This design was run with a modified .lib file in place of the original IHP SG13G2 PDK's. Gate delays, capacitances and power were changed (see the excerpt below), so these are not the results of the original IHP SG13G2. The PDK's .lef, .gds and wire RC files are unchanged.

File: src/rtl/dac_spi_serializer_pkg.sv
// Shared definitions for the SPI DAC serializer.
// - dac_state_e        : FSM encoding (IDLE=0 .. LDAC=4, 3 bits)
// - DAC_CFG_DEFAULT    : upper four frame bits (A/B=0, BUF=0, GA_n=1, SHDN_n=1)
// - frame_bits()       : frame width for a given sample width
// - frame_cycles()     : accept-to-accept period in clk cycles
package dac_spi_serializer_pkg;

  typedef enum logic [2:0] {
    IDLE  = 3'd0,
    SETUP = 3'd1,
    SHIFT = 3'd2,
    HOLD  = 3'd3,
    LDAC  = 3'd4
  } dac_state_e;

  localparam int             DAC_CFG_BITS    = 4;
  localparam logic [3:0]     DAC_CFG_DEFAULT = 4'b0011;

  function automatic int frame_bits(input int data_bits);
    return data_bits + DAC_CFG_BITS;
  endfunction

  function automatic int frame_cycles(input int data_bits, input int sclk_half,
                                      input int ldac_cycles);
    return (2 * frame_bits(data_bits) + 2) * sclk_half + ldac_cycles;
  endfunction

endpackage

File: src/rtl/dac_spi_serializer_tick_gen.sv
// Half-period tick generator for the SPI serializer.
// - clk, rst : system clock, async active-high reset
// - run      : count while high; counter clears while low
// - tick     : one-cycle pulse every SCLK_HALF cycles while run=1
module spi_tick_gen #(
  parameter int SCLK_HALF = 2
) (
  input  logic clk,
  input  logic rst,
  input  logic run,
  output logic tick
);

  localparam int             CW   = $clog2(SCLK_HALF) + 1;
  localparam logic [CW-1:0]  TERM = CW'(SCLK_HALF - 1);

  logic [CW-1:0] cnt;

  assign tick = run && (cnt == TERM);

  // Phase changes only happen on tick, so the counter restarts at every
  // state boundary without an explicit reload.
  always_ff @(posedge clk or posedge rst) begin
    if (rst)               cnt <= '0;
    else if (!run || tick) cnt <= '0;
    else                   cnt <= cnt + CW'(1);
  end

endmodule

File: src/rtl/dac_spi_serializer.sv
// Serializes 12-bit samples into MCP4921-style 16-bit SPI frames {CFG, sample},
// MSB first (mode 0), then strobes LDAC_n so the DAC output updates.
// - clk, rst      : system clock, async active-high reset
// - sample_in     : unsigned sample, snapshotted on accept (valid & ready)
// - sample_valid  : sample_in valid
// - sample_ready  : registered, high only in IDLE
// - dac_cs_n      : chip select, active low
// - dac_sclk      : SPI clock, idle low
// - dac_mosi      : serial data, MSB first
// - dac_ldac_n    : latch strobe, active low
// - busy          : high in every state except IDLE
// All outputs are registered.
module dac_spi_serializer
  import dac_spi_serializer_pkg::*;
#(
  parameter int         DATA_BITS   = 12,
  parameter logic [3:0] CFG         = DAC_CFG_DEFAULT,
  parameter int         SCLK_HALF   = 2,
  parameter int         LDAC_CYCLES = 2
) (
  input  logic                 clk,
  input  logic                 rst,
  input  logic [DATA_BITS-1:0] sample_in,
  input  logic                 sample_valid,
  output logic                 sample_ready,
  output logic                 dac_cs_n,
  output logic                 dac_sclk,
  output logic                 dac_mosi,
  output logic                 dac_ldac_n,
  output logic                 busy
);

  localparam int FRAME_BITS = frame_bits(DATA_BITS);
  localparam int BW         = $clog2(FRAME_BITS);
  localparam int LW         = $clog2(LDAC_CYCLES) + 1;
  // The LDAC pulse also covers the IDLE accept cycle that follows, so the
  // LDAC state itself lasts LDAC_CYCLES-1 cycles (skipped when that is 0).
  localparam int LDAC_LOAD  = (LDAC_CYCLES > 1) ? LDAC_CYCLES - 2 : 0;

  dac_state_e            state, state_d;
  logic [FRAME_BITS-1:0] shreg, shreg_d;
  logic [BW-1:0]         bit_cnt, bit_cnt_d;
  logic [LW-1:0]         ldac_cnt, ldac_cnt_d;
  logic                  cs_n_d, sclk_d, mosi_d, ldac_n_d;
  logic                  tick, run;

  assign run = (state == SETUP) || (state == SHIFT) || (state == HOLD);

  spi_tick_gen #(.SCLK_HALF(SCLK_HALF)) u_tick (
    .clk  (clk),
    .rst  (rst),
    .run  (run),
    .tick (tick)
  );

  // State register plus registered outputs.
  always_ff @(posedge clk or posedge rst) begin
    if (rst) begin
      state        <= IDLE;
      shreg        <= '0;
      bit_cnt      <= '0;
      ldac_cnt     <= '0;
      sample_ready <= 1'b0;
      busy         <= 1'b0;
      dac_cs_n     <= 1'b1;
      dac_sclk     <= 1'b0;
      dac_mosi     <= 1'b0;
      dac_ldac_n   <= 1'b1;
    end else begin
      state        <= state_d;
      shreg        <= shreg_d;
      bit_cnt      <= bit_cnt_d;
      ldac_cnt     <= ldac_cnt_d;
      sample_ready <= (state_d == IDLE);
      busy         <= (state_d != IDLE);
      dac_cs_n     <= cs_n_d;
      dac_sclk     <= sclk_d;
      dac_mosi     <= mosi_d;
      dac_ldac_n   <= ldac_n_d;
    end
  end

  // Next state. In SHIFT the registered sclk tells which half-period ends.
  always_comb begin
    state_d = state;
    unique case (state)
      IDLE:    if (sample_valid && sample_ready) state_d = SETUP;
      SETUP:   if (tick) state_d = SHIFT;
      SHIFT:   if (tick && !dac_sclk && bit_cnt == '0) state_d = HOLD;
      HOLD:    if (tick) state_d = (LDAC_CYCLES > 1) ? LDAC : IDLE;
      LDAC:    if (ldac_cnt == '0) state_d = IDLE;
      default: state_d = IDLE;
    endcase
  end

  // Datapath / output next values.
  always_comb begin
    shreg_d    = shreg;
    bit_cnt_d  = bit_cnt;
    ldac_cnt_d = ldac_cnt;
    cs_n_d     = dac_cs_n;
    sclk_d     = dac_sclk;
    mosi_d     = dac_mosi;
    ldac_n_d   = dac_ldac_n;
    unique case (state)
      IDLE: begin
        ldac_n_d = 1'b1;
        if (state_d == SETUP) begin
          shreg_d = {CFG, sample_in};
          mosi_d  = CFG[DAC_CFG_BITS-1];
          cs_n_d  = 1'b0;
          sclk_d  = 1'b0;
        end
      end
      SETUP: if (tick) begin
        sclk_d    = 1'b1;
        bit_cnt_d = BW'(FRAME_BITS - 1);
      end
      SHIFT: if (tick) begin
        if (dac_sclk) begin
          // Falling edge: present the next bit. Zero-fill makes mosi drop
          // to 0 after the last bit with no special case.
          sclk_d  = 1'b0;
          shreg_d = {shreg[FRAME_BITS-2:0], 1'b0};
          mosi_d  = shreg[FRAME_BITS-2];
        end else if (bit_cnt != '0) begin
          sclk_d    = 1'b1;
          bit_cnt_d = bit_cnt - 1'b1;
        end
      end
      HOLD: if (tick) begin
        cs_n_d     = 1'b1;
        ldac_n_d   = 1'b0;
        ldac_cnt_d = LW'(LDAC_LOAD);
      end
      LDAC: if (ldac_cnt != '0) ldac_cnt_d = ldac_cnt - 1'b1;
      default: ;
    endcase
  end

endmodule

File: config.mk
export PLATFORM = ihp-sg13g2
export DESIGN_NAME = dac_spi_serializer
export DESIGN_NICKNAME = d
export VERILOG_FILES = /design/src/rtl/dac_spi_serializer_pkg.sv /design/src/rtl/dac_spi_serializer_tick_gen.sv /design/src/rtl/dac_spi_serializer.sv
export SDC_FILE = /design/constraint.sdc
export NUM_CORES = 1
export LEC_CHECK = 0
export ABC_AREA = 1
export BUFFER_PORTS_ARGS = -buffer_cell sg13g2_buf_2
export CAP_MARGIN = 30
export CELL_PAD_IN_SITES_DETAIL_PLACEMENT = 0
export CELL_PAD_IN_SITES_GLOBAL_PLACEMENT = 1
export CORE_ASPECT_RATIO = 1.4
export CORE_MARGIN = 24
export CORE_UTILIZATION = 30
export DETAILED_ROUTE_END_ITERATION = 8
export LIB_FILES = /design/modified/sg13g2_stdcell_typ_1p20V_25C.lib
export PLACE_DENSITY = 0.65
export SYNTH_ARGS = -nofsm -noshare
export SYNTH_HDL_FRONTEND = slang
export SYNTH_HIERARCHICAL = 1
export SYNTH_SLANG_ARGS = --single-unit
File: constraint.sdc
create_clock -name clk -period 1 [get_ports clk]
set_input_delay 0.15 -clock clk [delete_from_list [all_inputs] [get_ports clk]]
set_output_delay 0.15 -clock clk [all_outputs]
set_load 0.1 [all_outputs]
File: ihp-sg13g2_excerpts/config.mk
# From ihp-sg13g2/config.mk (excerpt)
# A value set with ?= is a default, which the design's own settings replace.
export DONT_USE_CELLS += \
sg13g2_lgcp_1 \
sg13g2_sighold \
sg13g2_slgcp_1 \
sg13g2_dfrbp_2
export IO_PLACER_V ?= Metal2
export IO_PLACER_H ?= Metal3
export CORE_MARGIN ?= 17.5
export PLACE_DENSITY ?= 0.65
export MIN_ROUTING_LAYER    ?= Metal2
export MAX_ROUTING_LAYER    ?= Metal5
File: ihp-sg13g2_excerpts/tech.lef
# From ihp-sg13g2/lef/sg13g2_tech.lef (excerpt)
LAYER Metal2
  TYPE ROUTING ;
  DIRECTION VERTICAL ;
  PITCH 0.48 ;
  WIDTH 0.20 ;
END Metal2
LAYER Metal3
  TYPE ROUTING ;
  DIRECTION HORIZONTAL ;
  PITCH 0.42 ;
  WIDTH 0.20 ;
END Metal3
LAYER Metal4
  TYPE ROUTING ;
  DIRECTION VERTICAL ;
  PITCH 0.48 ;
  WIDTH 0.20 ;
END Metal4
LAYER Metal5
  TYPE ROUTING ;
  DIRECTION HORIZONTAL ;
  PITCH 0.42 ;
  WIDTH 0.20 ;
END Metal5
# From ihp-sg13g2/lef/sg13g2_stdcell.lef (excerpt)
SITE CoreSite
  CLASS CORE ;
  SIZE 0.48 BY 3.78 ;
END CoreSite
File: ihp-sg13g2_excerpts/setRC.tcl
# From ihp-sg13g2/setRC.tcl (excerpt)
# kohm/um and pF/um, for estimates until the routed wires are extracted.
set_layer_rc -layer Metal2 -resistance 2.53519E-03 -capacitance 1.69121E-04
set_layer_rc -layer Metal3 -resistance 1.54329E-03 -capacitance 1.82832E-04
set_layer_rc -layer Metal4 -resistance 6.31424E-04 -capacitance 1.66454E-04
set_layer_rc -layer Metal5 -resistance 6.84051E-04 -capacitance 8.57431E-05
set_wire_rc -signal -resistance 2.07259E-03 -capacitance 1.73072E-04
set_wire_rc -clock -resistance 2.48603E-03 -capacitance 1.44812E-04
File: ihp-sg13g2_excerpts/modified/cells.lib
/* Modified .lib (not the original IHP SG13G2 values) */
/* An excerpt, not the whole library; the values are the modified ones that the flow read. It holds,
   for a selection of cell families, the type with the most instances after synthesis (run 1). It
   also covers part of the worst setup path after synthesis (run 1). Delay tables are given for some
   arcs of that path, cut to the rows and columns near its slews and loads. The other tables are
   samples, cut to their first index points. Everything else is left out. */
/* /design/modified/sg13g2_stdcell_typ_1p20V_25C.lib (modified) */
library (sg13g2_stdcell_typ_1p20V_25C) {
  delay_model : table_lookup;
  capacitive_load_unit (1,pf);
  leakage_power_unit : "1pW";
  time_unit : "1ns";
  voltage_unit : "1V";
  input_threshold_pct_fall : 50;
  input_threshold_pct_rise : 50;
  nom_voltage : 1.2;
  output_threshold_pct_fall : 50;
  output_threshold_pct_rise : 50;
  slew_lower_threshold_pct_fall : 20;
  slew_lower_threshold_pct_rise : 20;
  slew_upper_threshold_pct_fall : 80;
  slew_upper_threshold_pct_rise : 80;
  power_lut_template (POWER_7x7ds1) {
    variable_1 : input_transition_time;
    variable_2 : total_output_net_capacitance;
  }
  lu_table_template (TIMING_DELAY_7x7ds1) {
    variable_1 : input_net_transition;
    variable_2 : total_output_net_capacitance;
  }
  power_lut_template (passive_POWER_7x1ds1) {
    variable_1 : input_transition_time;
  }
  cell (sg13g2_a21oi_1) {
    area : 9.072;
    cell_leakage_power : 271.31;
    pin (Y) {
      direction : "output";
      function : "!((A1*A2)+B1)";
      max_capacitance : 0.3;
      timing () {
        related_pin : "A1";
        timing_sense : negative_unate;
        timing_type : combinational;
        cell_rise (TIMING_DELAY_7x7ds1) {
          index_1 ("0.0186, 0.0966");
          index_2 ("0.001, 0.0234");
          values ( \
            "0.0328371, 0.125092", \
            "0.0508535, 0.147813" \
          );
        }
      }
    }
    pin (A1) {
      direction : "input";
      capacitance : 0.00280295;
    }
    pin (A2) {
      direction : "input";
      capacitance : 0.00283603;
    }
    pin (B1) {
      direction : "input";
      capacitance : 0.00267681;
    }
  }
  cell (sg13g2_buf_16) {
    area : 45.36;
    pin (X) {
      direction : "output";
      function : "A";
      max_capacitance : 4.8;
      timing () {
        related_pin : "A";
        timing_sense : positive_unate;
        timing_type : combinational;
        cell_fall (TIMING_DELAY_7x7ds1) {
          index_1 ("0.0186, 0.0966, 0.174");
          index_2 ("0.001, 0.3744");
          values ( \
            "0.0340864, 0.0699624", \
            "0.0540848, 0.0906595", \
            "0.0673628, 0.10504" \
          );
        }
      }
    }
    pin (A) {
      direction : "input";
      capacitance : 0.0132989;
    }
  }
  cell (sg13g2_buf_8) {
    area : 23.5872;
    cell_leakage_power : 893.57;
    pin (X) {
      direction : "output";
      function : "A";
      max_capacitance : 2.4;
      timing () {
        related_pin : "A";
        timing_sense : positive_unate;
        timing_type : combinational;
        cell_fall (TIMING_DELAY_7x7ds1) {
          index_1 ("0.0186, 0.0966");
          index_2 ("0.001, 0.1872");
          values ( \
            "0.034042, 0.0694354", \
            "0.0541069, 0.0901535" \
          );
        }
      }
    }
    pin (A) {
      direction : "input";
      capacitance : 0.00668131;
    }
  }
  cell (sg13g2_dfrbpq_1) {
    area : 48.9888;
    cell_leakage_power : 893.403;
    pin (Q) {
      direction : "output";
      function : "IQ";
      max_capacitance : 0.3;
      timing () {
        related_pin : "CLK";
        timing_sense : non_unate;
        timing_type : rising_edge;
        cell_rise (TIMING_DELAY_7x7ds1) {
          index_1 ("0.0186, 0.0966");
          index_2 ("0.0648, 0.108");
          values ( \
            "0.31317, 0.424344", \
            "0.348421, 0.459668" \
          );
        }
      }
    }
    pin (CLK) {
      direction : "input";
      capacitance : 0.00235423;
      internal_power () {
        rise_power (passive_POWER_7x1ds1) {
          index_1 ("0.0186, 0.0966, 0.174");
          values ( \
            "0.0178958, 0.01727, 0.0173128" \
          );
        }
      }
    }
    pin (D) {
      direction : "input";
      capacitance : 0.00120668;
    }
    pin (RESET_B) {
      direction : "input";
      capacitance : 0.00432366;
    }
    ff (IQ,IQN) {
      clear : "RESET_B'";
      clocked_on : "CLK";
      next_state : "D";
    }
  }
  cell (sg13g2_inv_1) {
    area : 5.4432;
    cell_leakage_power : 149.948;
    pin (Y) {
      direction : "output";
      function : "!(A)";
      max_capacitance : 0.3;
      timing () {
        related_pin : "A";
        timing_sense : negative_unate;
        timing_type : combinational;
        cell_rise (TIMING_DELAY_7x7ds1) {
          index_1 ("0.0186, 0.0966, 0.174");
          index_2 ("0.001, 0.0234, 0.039");
          values ( \
            "0.0176856, 0.0730113, 0.110198", \
            "0.0342567, 0.109546, 0.148214", \
            "0.042535, 0.138486, 0.181664" \
          );
        }
      }
    }
    pin (A) {
      direction : "input";
      capacitance : 0.00255203;
    }
  }
  cell (sg13g2_mux2_1) {
    area : 18.144;
    cell_leakage_power : 411.386;
    pin (X) {
      direction : "output";
      function : "(!S*A0)+(S*A1)";
      max_capacitance : 0.3;
      timing () {
        related_pin : "A0";
        timing_sense : positive_unate;
        timing_type : combinational;
        cell_rise (TIMING_DELAY_7x7ds1) {
          index_1 ("0.0186, 0.0966, 0.174");
          index_2 ("0.001, 0.0234");
          values ( \
            "0.0396589, 0.0751092", \
            "0.0574862, 0.0931036", \
            "0.0696176, 0.105683" \
          );
        }
      }
      internal_power () {
        related_pin : "S";
        rise_power (POWER_7x7ds1) {
          index_1 ("0.0186, 0.0966, 0.174");
          index_2 ("0.001, 0.0234");
          values ( \
            "0.0100752, 0.0104977", \
            "0.00997383, 0.0103749", \
            "0.0099392, 0.0102617" \
          );
        }
      }
    }
    pin (A0) {
      direction : "input";
      capacitance : 0.00239127;
    }
    pin (A1) {
      direction : "input";
      capacitance : 0.00248076;
    }
    pin (S) {
      direction : "input";
      capacitance : 0.00434327;
    }
  }
  cell (sg13g2_nand2_1) {
    area : 7.2576;
    cell_leakage_power : 171.428;
    pin (Y) {
      direction : "output";
      function : "!(A*B)";
      max_capacitance : 0.3;
      timing () {
        related_pin : "B";
        timing_sense : negative_unate;
        timing_type : combinational;
        cell_fall (TIMING_DELAY_7x7ds1) {
          index_1 ("0.3294, 0.6408");
          index_2 ("0.001, 0.0234");
          values ( \
            "0.0572465, 0.153503", \
            "0.0723695, 0.202923" \
          );
        }
      }
      internal_power () {
        related_pin : "B";
        rise_power (POWER_7x7ds1) {
          index_1 ("0.0186, 0.0966");
          index_2 ("0.001, 0.0234, 0.039");
          values ( \
            "0.00366367, 0.00394077, 0.00389441", \
            "0.00337715, 0.0036851, 0.00369486" \
          );
        }
      }
    }
    pin (A) {
      direction : "input";
      capacitance : 0.00305909;
    }
    pin (B) {
      direction : "input";
      capacitance : 0.00315681;
    }
  }
  cell (sg13g2_nand2_2) {
    area : 10.8864;
    pin (Y) {
      direction : "output";
      function : "!(A*B)";
      max_capacitance : 0.6;
      timing () {
        related_pin : "A";
        timing_sense : negative_unate;
        timing_type : combinational;
        cell_fall (TIMING_DELAY_7x7ds1) {
          index_1 ("0.0186, 0.0966");
          index_2 ("0.001, 0.0468");
          values ( \
            "0.0172106, 0.0796619", \
            "0.0301718, 0.105329" \
          );
        }
      }
    }
    pin (A) {
      direction : "input";
      capacitance : 0.00592712;
    }
    pin (B) {
      direction : "input";
      capacitance : 0.00605592;
    }
  }
  cell (sg13g2_nor3_1) {
    area : 9.072;
    cell_leakage_power : 126.462;
    pin (Y) {
      direction : "output";
      function : "!(A+B+C)";
      max_capacitance : 0.3;
      timing () {
        related_pin : "A";
        timing_sense : negative_unate;
        timing_type : combinational;
        cell_rise (TIMING_DELAY_7x7ds1) {
          index_1 ("0.0186, 0.0966, 0.174");
          index_2 ("0.001, 0.0234, 0.039");
          values ( \
            "0.0644839, 0.231506, 0.346199", \
            "0.0859656, 0.254507, 0.36956", \
            "0.0990116, 0.272734, 0.387967" \
          );
        }
      }
    }
    pin (A) {
      direction : "input";
      capacitance : 0.00270988;
    }
    pin (B) {
      direction : "input";
      capacitance : 0.00272003;
    }
    pin (C) {
      direction : "input";
      capacitance : 0.00260888;
    }
  }
  cell (sg13g2_o21ai_1) {
    area : 9.072;
    cell_leakage_power : 157.034;
    pin (Y) {
      direction : "output";
      function : "!((A1+A2)*B1)";
      max_capacitance : 0.3;
      timing () {
        related_pin : "A1";
        timing_sense : negative_unate;
        timing_type : combinational;
        cell_rise (TIMING_DELAY_7x7ds1) {
          index_1 ("0.0186, 0.0966");
          index_2 ("0.001, 0.0234");
          values ( \
            "0.0501311, 0.16772", \
            "0.0715112, 0.192024" \
          );
        }
      }
    }
    pin (A1) {
      direction : "input";
      capacitance : 0.00316926;
    }
    pin (A2) {
      direction : "input";
      capacitance : 0.00314016;
    }
    pin (B1) {
      direction : "input";
      capacitance : 0.00301705;
    }
  }
}
# results with the modified .lib
Yosys cells after proc, flatten, opt, wreduce, memory -nomap -nowiden
Cells that the tools add are included.
{ "totals": {"reg_bits": 32, "in_bits": 15, "output_inout_bits": 6, "wordCells": 86} }
{ "op_classes": {"n_addsub": 3, "eq_ne": 14, "n_mux": 31, "n_reduce_logical": 27} }
{ "op_table": {"columns": ["cell", "count"], "rows": [
  ["two-way mux 15 bit", 3],
  ["one-hot mux 15 bit (2 select lines)", 1],
  ["two-way mux 4 bit", 4],
  ["two-way mux 3 bit", 5],
  ["one-hot mux 3 bit (5 select lines)", 1],
  ["!= test 2 bit (second input constant)", 7],
  ["nonzero test 2 bit", 5],
  ["two-way mux 1 bit", 8],
  ["one-hot mux 4 bit (2 select lines)", 1],
  ["AND reduction 4 bit", 2],
  ["equality test 3 x 1 -> 1 bit (second input constant)", 2],
  ["equality test 3 x 2 -> 1 bit (second input constant)", 2],
  ["zero test 3 bit", 2],
  ["two-way mux 2 bit", 3],
  ["one-hot mux 1 bit (2 select lines)", 3],
  ["AND reduction 3 bit", 2],
  ["nonzero test 3 bit", 2],
  ["AND reduction 5 bit", 1],
  ["logical AND 1 bit", 4],
  ["zero test 4 bit", 1],
  ["one-hot mux 2 bit (2 select lines)", 1],
  ["nonzero test 4 bit", 1],
  ["subtractor 4 x 1 -> 4 bit (second input constant)", 1],
  ["equality test 3 bit (second input constant)", 1],
  ["other kinds (9)", 12]
]} }

Depth between registers and ports, before layout
Gate-level depths: netlist (run 1).
{ "depth": {"ltp_word": 11, "depth_mapped": 15, "ltp_nobuf": 12} }

Cells and area by module
Netlist (run 1), hierarchy kept.
{ "by_module_without_submodules": {"columns": ["mod", "n_inst", "cells_per_inst", "area_each_um2", "seq_area_each_um2"], "rows": [
  ["dac_spi_serializer", 1, 179, 2977.4, 1469.7],
  ["spi_tick_gen", 1, 9, 152.4, 98.0]
]} }

Worst setup path before layout (run 1)
Ideal clock, no wire load.
{ "synth_timing": {"path_type": "reg-to-reg", "from": "reg sample_ready", "to": "reg dac_mosi", "setup_time_ps": 107, "t_arrival_ps": 829, "required_ps": 893, "setup_slack_ps": 64, "path_stages_with_launch": 11, "n_path_buf": 2, "period_less_slack_ps": 936, "cell_sequence": "dfrbpq_1 nand2_1 nand3b_1 nand2_1 nand3_1 nand2_2 nand3_1 buf_8 buf_16 nand2_2 nand2_2"} }
{ "synth_between": {"elab_chain_len": 6} }
{ "synth_rtl": {"columns": ["item", "line", "rtl"], "rows": [
  ["from (decl)", "dac_spi_serializer.sv:25", "output logic sample_ready,"],
  ["from (signal assigned)", "dac_spi_serializer.sv:74", "sample_ready <= (state_d == IDLE);"],
  ["logical AND 1 bit", "dac_spi_serializer.sv:87", "IDLE: if (sample_valid && sample_ready) state_d = SETUP;"],
  ["two-way mux 3 bit", "dac_spi_serializer.sv:87", null],
  ["one-hot mux 3 bit (5 select lines)", "dac_spi_serializer.sv:86", "unique case (state)"],
  ["equality test 3 x 1 -> 1 bit", "dac_spi_serializer.sv:108", "if (state_d == SETUP) begin"],
  ["!= test 2 bit (no line)", null, null],
  ["AND reduction 4 bit (no line)", null, null],
  ["to (signal assigned)", "dac_spi_serializer.sv:78", "dac_mosi <= mosi_d;"],
  ["to (decl)", "dac_spi_serializer.sv:28", "output logic dac_mosi,"]
]} }
No other way between the ends.
A chain may end at the register's enable or synchronous reset.

Worst setup path in the final report (run 1)
{ "layout_timing": {"from": "reg state[1]", "to": "reg bit_cnt[1]"} }
{ "layout_between": {"elab_chain_len": 6, "elab_cells_between_ends": 13, "classes_between": "eq/ne (7); mux (1); reduce/logical (5)"} }
{ "layout_rtl": {"columns": ["item", "line", "rtl"], "rows": [
  ["from (decl)", "dac_spi_serializer.sv:40", "dac_state_e state, state_d;"],
  ["from (signal assigned)", "dac_spi_serializer.sv:70", "state <= state_d;"],
  ["equality test 3 x 1 -> 1 bit / equality test 3 x 2 -> 1 bit (equally long branches)", "dac_spi_serializer.sv:47", "assign run = (state == SETUP) || (state == SHIFT) || (state == HOLD);"],
  ["logical OR 1 bit", "dac_spi_serializer.sv:47", null],
  ["logical OR 1 bit (*)", "dac_spi_serializer.sv:47", null],
  ["via run", "dac_spi_serializer.sv:45", "logic tick, run;"],
  ["logical AND 1 bit (*)", "dac_spi_serializer_tick_gen.sv:19", "assign tick = run && (cnt == TERM);"],
  ["via tick", "dac_spi_serializer.sv:45", null],
  ["!= test 2 bit (no line)", null, null],
  ["AND reduction 5 bit (no line) (*)", null, null],
  ["to (signal assigned)", "dac_spi_serializer.sv:72", "bit_cnt <= bit_cnt_d;"],
  ["to (decl)", "dac_spi_serializer.sv:42", "logic [BW-1:0] bit_cnt, bit_cnt_d;"]
]} }
Mark *: on every way through the listed nets, which the timed path passes. The rest lies on a longest branch.

Cells and area after synthesis (run 1), for the excerpt's cell types
{ "synth_cell_usage": {"columns": ["lib_cell", "count", "area_um2"], "rows": [
  ["nand2_1", 36, 261.3],
  ["dfrbpq_1", 32, 1567.6],
  ["nand2_2", 25, 272.2],
  ["inv_1", 17, 92.5],
  ["mux2_1", 13, 235.9],
  ["o21ai_1", 6, 54.4],
  ["a21oi_1", 4, 36.3],
  ["nor3_1", 4, 36.3],
  ["buf_8", 3, 70.8],
  ["buf_16", 1, 45.4],
  ["types not in the excerpt (12)", 47, 457.2],
  ["total", 188, 3129.8]
]} }

Cell delays on the worst setup path before layout (run 1)
Ideal clock, no wire load.
{ "synth_launch": {"path_type": "reg-to-reg", "launch_clock_arrival_ns": 0.0000} }
{ "synth_path_arcs": {"columns": ["lib_cell", "pins", "edge_in_out", "input_slew_ns", "load_cap_pF", "arc_delay_ns", "out_arrival_ns"], "rows": [
  ["dfrbpq_1", "CLK -> Q", "rise -> rise", 0.0000, 0.1033, 0.4038, 0.4038],
  ["nand2_1", "B -> Y", "rise -> fall", 0.3937, 0.0023, 0.0665, 0.4703],
  ["nand3b_1", "A_N -> Y", "fall -> fall", 0.0439, 0.0030, 0.0613, 0.5315],
  ["nand2_1", "A -> Y", "fall -> rise", 0.0353, 0.0057, 0.0258, 0.5573],
  ["nand3_1", "A -> Y", "rise -> fall", 0.0244, 0.0058, 0.0467, 0.6040],
  ["nand2_2", "A -> Y", "fall -> rise", 0.0458, 0.0295, 0.0455, 0.6496],
  ["nand3_1", "A -> Y", "rise -> fall", 0.0461, 0.0066, 0.0544, 0.7040],
  ["buf_8", "A -> X", "fall -> fall", 0.0508, 0.0312, 0.0481, 0.7521],
  ["buf_16", "A -> X", "fall -> fall", 0.0152, 0.0583, 0.0387, 0.7909],
  ["nand2_2", "A -> Y", "fall -> rise", 0.0144, 0.0060, 0.0165, 0.8073],
  ["nand2_2", "A -> Y", "rise -> fall", 0.0439, 0.0012, 0.0217, 0.8291]
]} }
{ "synth_path_end": {"t_arrival_ns": 0.8291, "required_ns": 0.8927, "setup_slack_ns": 0.0636} }

# results with the modified .lib
==> results of run 1 <==
[final timing paths]
kind	cells after the start	endpoint	slack, ps
setup / recovery	9	bit_cnt[1]	100
hold / removal	2	u_tick/cnt[1]	210
setup reg to reg	9	bit_cnt[1]	100
hold reg to reg	2	u_tick/cnt[1]	230
max in group asynchronous	4	shreg[11]	530
min in group clk	4	shreg[4]	210
[logic make-up after synthesis]
group                  Yosys count  share of synthesized area
AND/OR/NAND/NOR                103                      0.302
multiplexers                    13                     0.0754
buffers and inverters           29                     0.0881
flip-flops                      32                      0.501
AO/OA/AOI/OAI                   11                     0.0336
[state kept, by name, indices dropped and copies added, names as in the netlist]
name          flops
state             3
ldac_cnt          2
shreg            15
u_tick/cnt        2
busy              1
dac_mosi          1
dac_ldac_n        1
sample_ready      1
dac_sclk          1
dac_cs_n          1
bit_cnt           4
[routing by layer]
metal	wire length [um]	track usage	up-vias
Metal5	0	0	-
Metal4	86	0	0
Metal3	2020	0.0488	16
Metal2	3140	0.0956	525
Metal1	-	-	735
[power by group through the flow]
stage,registers [mW],logic [mW],clock network [mW]
floorplan,2.79,0.0116,0
global placement,2.79,0.0538,0
detailed placement,2.79,0.0541,0
CTS,2.78,0.0543,0.928
global route,2.77,0.0578,0.987
finish,2.78,0.0532,0.898
[metrics by stage]
step | cell area [um2] | utilization | total power [mW] | std cells | worst slack (ps)
floorplan | 3130 | - | 2.80 | 188 | 63.6
global placement | 3330 | 0.331 | 2.84 | 222 | 83.7
detailed placement | 3330 | 0.331 | 2.85 | 222 | 95.4
CTS | 3460 | 0.343 | 3.76 | 231 | 86.2
global route | 3460 | 0.343 | 3.82 | 231 | 5.25
finish | 3460 | 0.343 | 3.73 | 231 | 97.9
[critical path: stages, from the launching register on]
cell	delay [ps]
dfrbpq_1	160
inv_2	40
a21oi_1	80
nand2_1	40
nor2_1	90
inv_2	50
buf_1	60
a21oi_2	50
nand3_1	130
o21ai_1	80
[final cells by class]
cell class	instances	area [um2]	area share
clock buffers	9	131	0.0378
multi-input cells	127	1290	0.372
repair buffers	42	345	0.0997
inverters	21	129	0.0373
flip-flops and latches	32	1570	0.453
[cell usage in the layout (no fill, tap or decap), drive strengths merged]
| master | instances |
|---|---|
| o21ai | 6 |
| nor2 | 5 |
| a21oi | 5 |
| nand2b | 2 |
| dfrbpq | 32 |
| buf | 51 |
| nand3 | 11 |
| mux2 | 13 |
| nand3b | 2 |
| nor3 | 4 |
| nor2b | 2 |
| nand2 | 61 |
| nand4 | 16 |
| inv | 21 |
==> summary.md, run 1 <==
| Metric | Value |
|---|---|
| Status | `finished, final reports clean` |
| Fraction of power consumed by sequential logic | `0.745` |
| Setup repair after global routing missed its margin | `no` |
| Total of flip-flops plus latches after synthesis | `32` |
| Number of nets in the layout | `248` |
| Die area | `22700 um2` |
| Start point of the critical path | `state[1]` |
| TritonCTS buffer count | `9` |
| Level count of the clock H-tree | `3` |
| Final worst clock skew | `1.78 ps` |
| Highest fanout seen on the critical path | `5` |
| Reg clk slew, reported paths | `20 ps` |
| Cell type with the highest aggregate area in the netlist | `dfrbpq_1` |
| Slew at the pin closest to its max-slew limit | `154 ps` |
| Gp weighted congestion | `0.487` |
| Sequential area share after synthesis | `0.501` |
| Final-layout fill cell count | `693` |
| Initial antenna violation count | `0` |
| Max Fclk | `1110 MHz` |
| Number of different library cells in the post-synthesis netlist | `22` |
| Share of total power consumed by net switching | `0.0735` |
| Count of warnings emitted by yosys | `4` |
| First-pass GRT wire length | `8.41 mm` |
| Post-Syn Area per Cell | `16.6 um2` |
| Largest vdd supply drop | `0.00586 V` |
| Post-DR wirelength/cell | `22.7 um` |
| Number of buffer cells added on primary ports | `20` |
| Growth of design area from synthesis to finish | `10.5%` |
| First-pass iteration count of the detailed router | `4` |
| Overall via count from detail_route | `1276` |
| Number of ports placed on the die boundary | `21` |
| Int Pwr | `3.45 mW` |
| Antenna Violating Nets Remaining | `0` |
| Power density of the placed cells | `1080 nW/um2` |
| Max-capacitance violation count | `0` |
| Top-count cell post-synth | `nand2_1` |
| Post-detailed-route DRC marker count | `0` |
| CTS hold repair buffers | `0` |
| Hold slack | `211 ps` |
| Number of max-fanout violations in the final report | `0` |
| Initial Utilization | `0.311` |
| CP Capture Type | `flip-flop` |
| ANT cells | `0` |
| Count of endpoints failing setup in the final report | `0` |
| Proportion of power drawn by combinational gates | `0.014` |
| Clock network fraction of design power | `0.241` |
| Postcts setup bufs | `0` |
| Sink Count | `32` |
| Number of global-route vias before repair | `1340` |
| Total Wirelength | `5.24 mm` |
| Final-report max-slew violation count | `0` |
| Largest net degree at the start of global routing | `9` |
| CTS tree | `built` |
| Share of Yosys cell area claimed by the top area cell type | `0.501` |
| Number of cells produced by synthesis | `188` |
| Post_cts resized | `0` |
| Via density per instance | `5.52` |
| Tapcells inserted | `0` |
| Type of element launching the critical path | `flip-flop` |
| Final period utilization | `0.902` |
| DR iter-0 viols | `77` |
| Skew-Pair Late Insertion Delay | `110 ps` |
| Type of the tightest min-delay check | `in2async` |
| Data arrival, critical path | `890 ps` |
| Leakage power | `747 nW` |
| Post-Syn Area | `3130 um2` |
| Net load switching power | `0.274 mW` |
| Rows | `31` |
| Clk Tree Root Cell | `buf_4` |
| Std-Cell Core Area | `10100 um2` |
| Die width | `134 um` |
| WS Path Type | `reg2reg` |
| Remaining global-route overflow | `0` |
| Global-route usage over all layers | `0.0348` |
| Syn_nets | `203` |
| Startpoint of the most critical register-to-register path | `state[1]` |
| Final hold vios | `0` |
| Most numerous cell types in the synthesized netlist | `nand2_1 (36), dfrbpq_1 (32), nand2_2 (25)` |
| Die boundary height | `169 um` |
| Required time of the critical path | `990 ps` |
| Detailed Place HPWL | `4.17 mm` |
| Flip-flop cell with the highest count after synthesis | `dfrbpq_1` |
| Ratio of cells with drive above 1 in the final layout | `0.268` |
| Worst-case clock buffer depth | `2` |
| Shortest period the worst path allows | `902 ps` |
| Relative max-transition margin | `0.939` |
| Sum of negative setup slack | `0 ps` |
| Top cells by area, synth | `dfrbpq_1 (50%), nand2_2 (8.7%), nand2_1 (8.3%)` |
(Power assumes the default switching activity.)
==> run 2: changes to the inputs <==
- CORE_ASPECT_RATIO: 1.4 -> not set
# results with the modified .lib
==> summary.md, run 2 (synthesis results as in run 1) <==
| Metric | Value |
|---|---|
| Cell total after placement | `223` |
| Sink Count | `32` |
| Rows | `26` |
| WS Path Type | `reg2reg` |
| Antenna Violating Nets Remaining | `0` |
| Highest-count cells in the layout ignoring fill and taps | `nand2_1 (36), dfrbpq_1 (32), buf_2 (26)` |
| Number of buffer cells added on primary ports | `20` |
| Via density per instance | `5.65` |
| Count of endpoints failing setup in the final report | `0` |
| Remaining global-route overflow | `0` |
| CP most frequent cell | `nand2_1` |
| Initial Utilization | `0.313` |
| Largest net degree at the start of global routing | `9` |
| Growth of design area from synthesis to finish | `11.5%` |
| Number of nets in the layout | `251` |
| Post-DR wirelength/cell | `22.2 um` |
| Detailed Place HPWL | `3.97 mm` |
| Cell Chain, Critical Path | `inv_2 -> a21oi_1 -> nand2_1 -> nor2_2 -> nand2_1 -> nand2_1 -> nand3_1 -> nand2_2 -> buf_2 -> buf_2 -> nand4_1 -> nand2_2` |
| Std-Cell Core Area | `10000 um2` |
| Smallest setup slack after layout | `126 ps` |
| Fraction of power consumed by sequential logic | `0.741` |
| Reg clk slew, reported paths | `20 ps` |
| First-pass iteration count of the detailed router | `4` |
| Most flop-heavy register | `shreg` |
| TritonCTS buffer count | `9` |
| Slew at the pin closest to its max-slew limit | `156 ps` |
| Number of global-route vias before repair | `1425` |
| Skew-Pair Late Insertion Delay | `110 ps` |
| Worst slack at placement | `80.4 ps` |
| Design Area, Final | `3490 um2` |
| Dpl cell area | `3340 um2` |
| Die boundary height | `150 um` |
| Clk Tree Root Cell | `buf_4` |
| Global-route usage over all layers | `0.0355` |
| Highest fanout seen on the critical path | `7` |
| Level count of the clock H-tree | `3` |
| Worst-case clock buffer depth | `2` |
| Int Pwr | `3.45 mW` |
| CP Capture Type | `flip-flop` |
| Tapcells inserted | `0` |
| Max Fclk | `1140 MHz` |
| Sum of negative setup slack | `0 ps` |
| Slowest stage delay, CP | `200 ps` |
| Status | `finished, final reports clean` |
| Net load switching power | `0.294 mW` |
| Total power | `3.75 mW` |
| Post-detailed-route DRC marker count | `0` |
| Type of the tightest min-delay check | `in2async` |
| Non-filler instance count after layout | `234` |
| Proportion of power drawn by combinational gates | `0.014` |
| Share of total power consumed by net switching | `0.0783` |
| Max-capacitance violation count | `0` |
| Slowest CP cell | `dfrbpq_1` |
| Number of ports placed on the die boundary | `21` |
| Gp weighted congestion | `0.455` |
| Top flop regs | `shreg: 15 flops, bit_cnt: 4 flops, state: 3 flops` |
| Die area | `22500 um2` |
| Ratio of cells with drive above 1 in the final layout | `0.286` |
| Final-layout fill cell count | `674` |
| Buffering stage count on the worst path with inverters included | `3` |
| Category of cells accounting for the largest share of critical-path delay | `simple AND/OR/NAND/NOR gates` |
| Type of element launching the critical path | `flip-flop` |
| Total Wirelength | `5.20 mm` |
| Largest vdd supply drop | `0.00714 V` |
| Final-report max-slew violation count | `0` |
| Leakage power | `741 nW` |
| ANT cells | `0` |
| Final period utilization | `0.874` |
| Data arrival, critical path | `880 ps` |
| Register Area | `1570 um2` |
| CTS hold repair buffers | `0` |
| Required time of the critical path | `1000 ps` |
| Overall via count from detail_route | `1323` |
| Number of max-fanout violations in the final report | `0` |
| First-pass GRT wire length | `8.61 mm` |
| Relative max-transition margin | `0.938` |
| Die width | `150 um` |
| Initial antenna violation count | `0` |
| CTS tree | `built` |
| Setup repair after global routing missed its margin | `no` |
| Hold slack | `205 ps` |
| Clock network fraction of design power | `0.245` |
| Power density of the placed cells | `1070 nW/um2` |
| Share of the core filled with cells | `0.349` |
| Shortest period the worst path allows | `874 ps` |
| Most frequent standard cell in the layout excluding fill and tap cells | `nand2_1` |
| Final hold vios | `0` |
| Area taken by multi-input logic gates | `1290 um2` |
| Final worst clock skew | `1.91 ps` |
| Flip-flop count of the largest register, all copies and words added | `15` |
| DR iter-0 viols | `55` |
| Flop2flop setup slack | `130 ps` |
## run 2: layout make-up
class                           instances  share of cell area
Clock buffer                            9              0.0374
Multi-Input combinational cell        127               0.370
Inverter                               21              0.0369
Sequential cell                        32               0.449
Timing Repair Buffer                   45               0.107
## run 2: timing repair
| item | 4_1_cts | 5_1_grt |
|---|---|---|
| setup endpoints to repair | 0 | 13 |
| gates resized for setup | 0 | 1 |
| setup buffers | 0 | 2 |
## run 2: final timing paths
check,cells past startpoint,start,to
max,12,state[1],shreg[2]
max reg2reg,12,state[1],shreg[2]
min,2,rst,u_tick/cnt[1]
max in group asynchronous,4,rst,shreg[10]
min in group clk,4,sample_in[4],shreg[4]
min reg2reg,2,shreg[6],shreg[6]
## run 2: worst reg2reg max path: stages, from the launching register on
cell and delay [ps]:
dfrbpq_1 200, inv_2 30, a21oi_1 60, nand2_1 40, nor2_2 60, nand2_1 40
nand2_1 30, nand3_1 50, nand2_2 20, buf_2 60, buf_2 60, nand4_1 80
nand2_2 30
## run 2: power by group through the flow
| stage | Combinational [mW] | Sequential [mW] | Clock [mW] |
|---|---|---|---|
| finish | 0.0528 | 2.78 | 0.918 |
| CTS | 0.0540 | 2.78 | 0.942 |
| global placement | 0.0536 | 2.79 | 0 |
| floorplan | 0.0116 | 2.79 | 0 |
| detailed placement | 0.0537 | 2.79 | 0 |
| global route | 0.0573 | 2.77 | 1.00 |
## run 2: routing by layer
| metal | vias to the layer above | global-route usage | routed length [um] |
|---|---|---|---|
| Metal1 | 743 | - | - |
| Metal2 | 574 | 0.0854 | 2740 |
| Metal3 | 6 | 0.0593 | 2410 |
| Metal4 | 0 | 0 | 47 |
| Metal5 | - | 0 | 0 |
==> run 3: changes to the inputs <==
- CTS_BUF_LIST: not set -> sg13g2_buf_2
# results with the modified .lib
==> summary.md, run 3 (synthesis results as in run 1) <==
| Metric | Value |
|---|---|
| Max Fclk | `1150 MHz` |
| Busiest metal layer after global routing | `Metal2` |
| Worst slack at placement | `80.4 ps` |
| Shortest period the worst path allows | `873 ps` |
| Setup repair after global routing missed its margin | `no` |
| Number of max-fanout violations in the final report | `0` |
| Overall via count from detail_route | `1321` |
| TritonCTS buffer count | `9` |
| Status | `finished, final reports clean` |
| Final period utilization | `0.873` |
| Antenna Violating Nets Remaining | `0` |
| Relative max-transition margin | `0.938` |
| Metal4 usage | `0` |
| Clk Tree Root Cell | `buf_2` |
| First-pass GRT wire length | `8.63 mm` |
| Highest fanout seen on the critical path | `7` |
| Top flop regs | `shreg: 15 flops, bit_cnt: 4 flops, state: 3 flops` |
| CP Capture Type | `flip-flop` |
| Final-report max-slew violation count | `0` |
| Skew-Pair Late Insertion Delay | `120 ps` |
| Max-capacitance violation count | `0` |
| Share of total power consumed by net switching | `0.0809` |
| Number of global-route vias before repair | `1430` |
| Slew at the pin closest to its max-slew limit | `155 ps` |
| Initial Utilization | `0.313` |
| Global-route usage over all layers | `0.0355` |
| Clock network fraction of design power | `0.177` |
| Count of endpoints failing setup in the final report | `0` |
| Final worst clock skew | `2.68 ps` |
| WS Path Type | `reg2reg` |
| Detailed Place HPWL | `3.97 mm` |
| Remaining global-route overflow | `0` |
| Proportion of power drawn by combinational gates | `0.015` |
| Number of nets in the layout | `251` |
| Type of element launching the critical path | `flip-flop` |
| Smallest setup slack after layout | `127 ps` |
| Highest-count cells in the layout ignoring fill and taps | `nand2_1 (36), buf_2 (35), dfrbpq_1 (32)` |
| Sink Count | `32` |
| Post-detailed-route DRC marker count | `0` |
| Data arrival, critical path | `880 ps` |
| Type of the tightest min-delay check | `in2reg` |
| Power density of the placed cells | `997 nW/um2` |
| DR iter-0 viols | `55` |
| Number of ports placed on the die boundary | `21` |
| Required time of the critical path | `1010 ps` |
| First-pass iteration count of the detailed router | `2` |
| Growth of design area from synthesis to finish | `9.97%` |
| Via density per instance | `5.65` |
| Number of buffer cells added on primary ports | `20` |
| Ratio of cells with drive above 1 in the final layout | `0.286` |
| Reg clk slew, reported paths | `30 ps` |
| Std-Cell Core Area | `10000 um2` |
| ANT cells | `0` |
| Final hold vios | `0` |
| Die area | `22500 um2` |
| Total Wirelength | `5.23 mm` |
| Flip-flop count of the largest register, all copies and words added | `15` |
| CTS tree | `built` |
| Level count of the clock H-tree | `3` |
| Gp weighted congestion | `0.455` |
| Rows | `26` |
| Metal2 GRT Util | `0.0889` |
| Net load switching power | `0.278 mW` |
| Fraction of power consumed by sequential logic | `0.808` |
| Initial antenna violation count | `0` |
| Int Pwr | `3.15 mW` |
| Sum of negative setup slack | `0 ps` |
| Largest vdd supply drop | `0.00595 V` |
| Leakage power | `746 nW` |
| Most frequent standard cell in the layout excluding fill and tap cells | `nand2_1` |
| Die width | `150 um` |
| Die boundary height | `150 um` |
| Metal3 track utilization from global routing | `0.0568` |
| Most flop-heavy register | `shreg` |
| Worst-case clock buffer depth | `2` |
| Post-DR wirelength/cell | `22.4 um` |
| Largest net degree at the start of global routing | `9` |
| Tapcells inserted | `0` |
## run 3: final cells by class
type,count,area [um2]
inverters,21,129
repair buffers,45,374
clock buffers,9,81.6
fillers,673,6560
multi-input cells,127,1290
flip-flops and latches,32,1570
## run 3: worst paths after layout
check	from	endpoint	slack, ps	depth (start not counted)
worst min-delay path	sample_in[4]	shreg[4]	200	4
worst min register to register	shreg[2]	shreg[2]	240	2
min in group asynchronous	rst	u_tick/cnt[1]	210	2
worst max-delay path	state[1]	shreg[2]	130	12
worst max register to register	state[1]	shreg[2]	130	12
max in group asynchronous	rst	bit_cnt[1]	550	4
## run 3: power by group through the flow
stage,logic [mW],registers (mW),clock network [mW]
after floorplan,0.0116,2.79,0
final,0.0528,2.77,0.606
after CTS,0.0540,2.77,0.634
after detailed placement,0.0537,2.79,0
after global placement,0.0536,2.79,0
after global routing,0.0573,2.77,0.694
## run 3: per-layer routing
layer	up-vias	wire, um
Metal2	580	2830
Metal1	737	-
Metal3	4	2390
Metal4	0	8
Metal5	-	0
## run 3: repair_timing
item,in CTS,in global routing
endpoints found under the setup margin,0,15
resized for setup,0,1
hold buffers,0,0
setup buffers,0,2
endpoints found under the hold margin,0,0
## run 3: metrics by stage
stage	util	hold slack, ps	power, mW	std cells	area (um2)
after CTS	0.342	188	3.46	232	3420
after global routing	0.344	185	3.52	234	3440
after global placement	0.334	231	2.84	223	3340
after floorplan	-	218	2.80	188	3130
final	0.344	195	3.43	234	3440
after detailed placement	0.334	230	2.84	223	3340
## run 3: critical path: stages, from the launching register on
cell      delay (ps)
dfrbpq_1         200
inv_2             30
a21oi_1           60
nand2_1           40
nor2_2            60
nand2_1           40
nand2_1           30
nand3_1           50
nand2_2           20
buf_2             50
buf_2             60
nand4_1           80
nand2_2           30
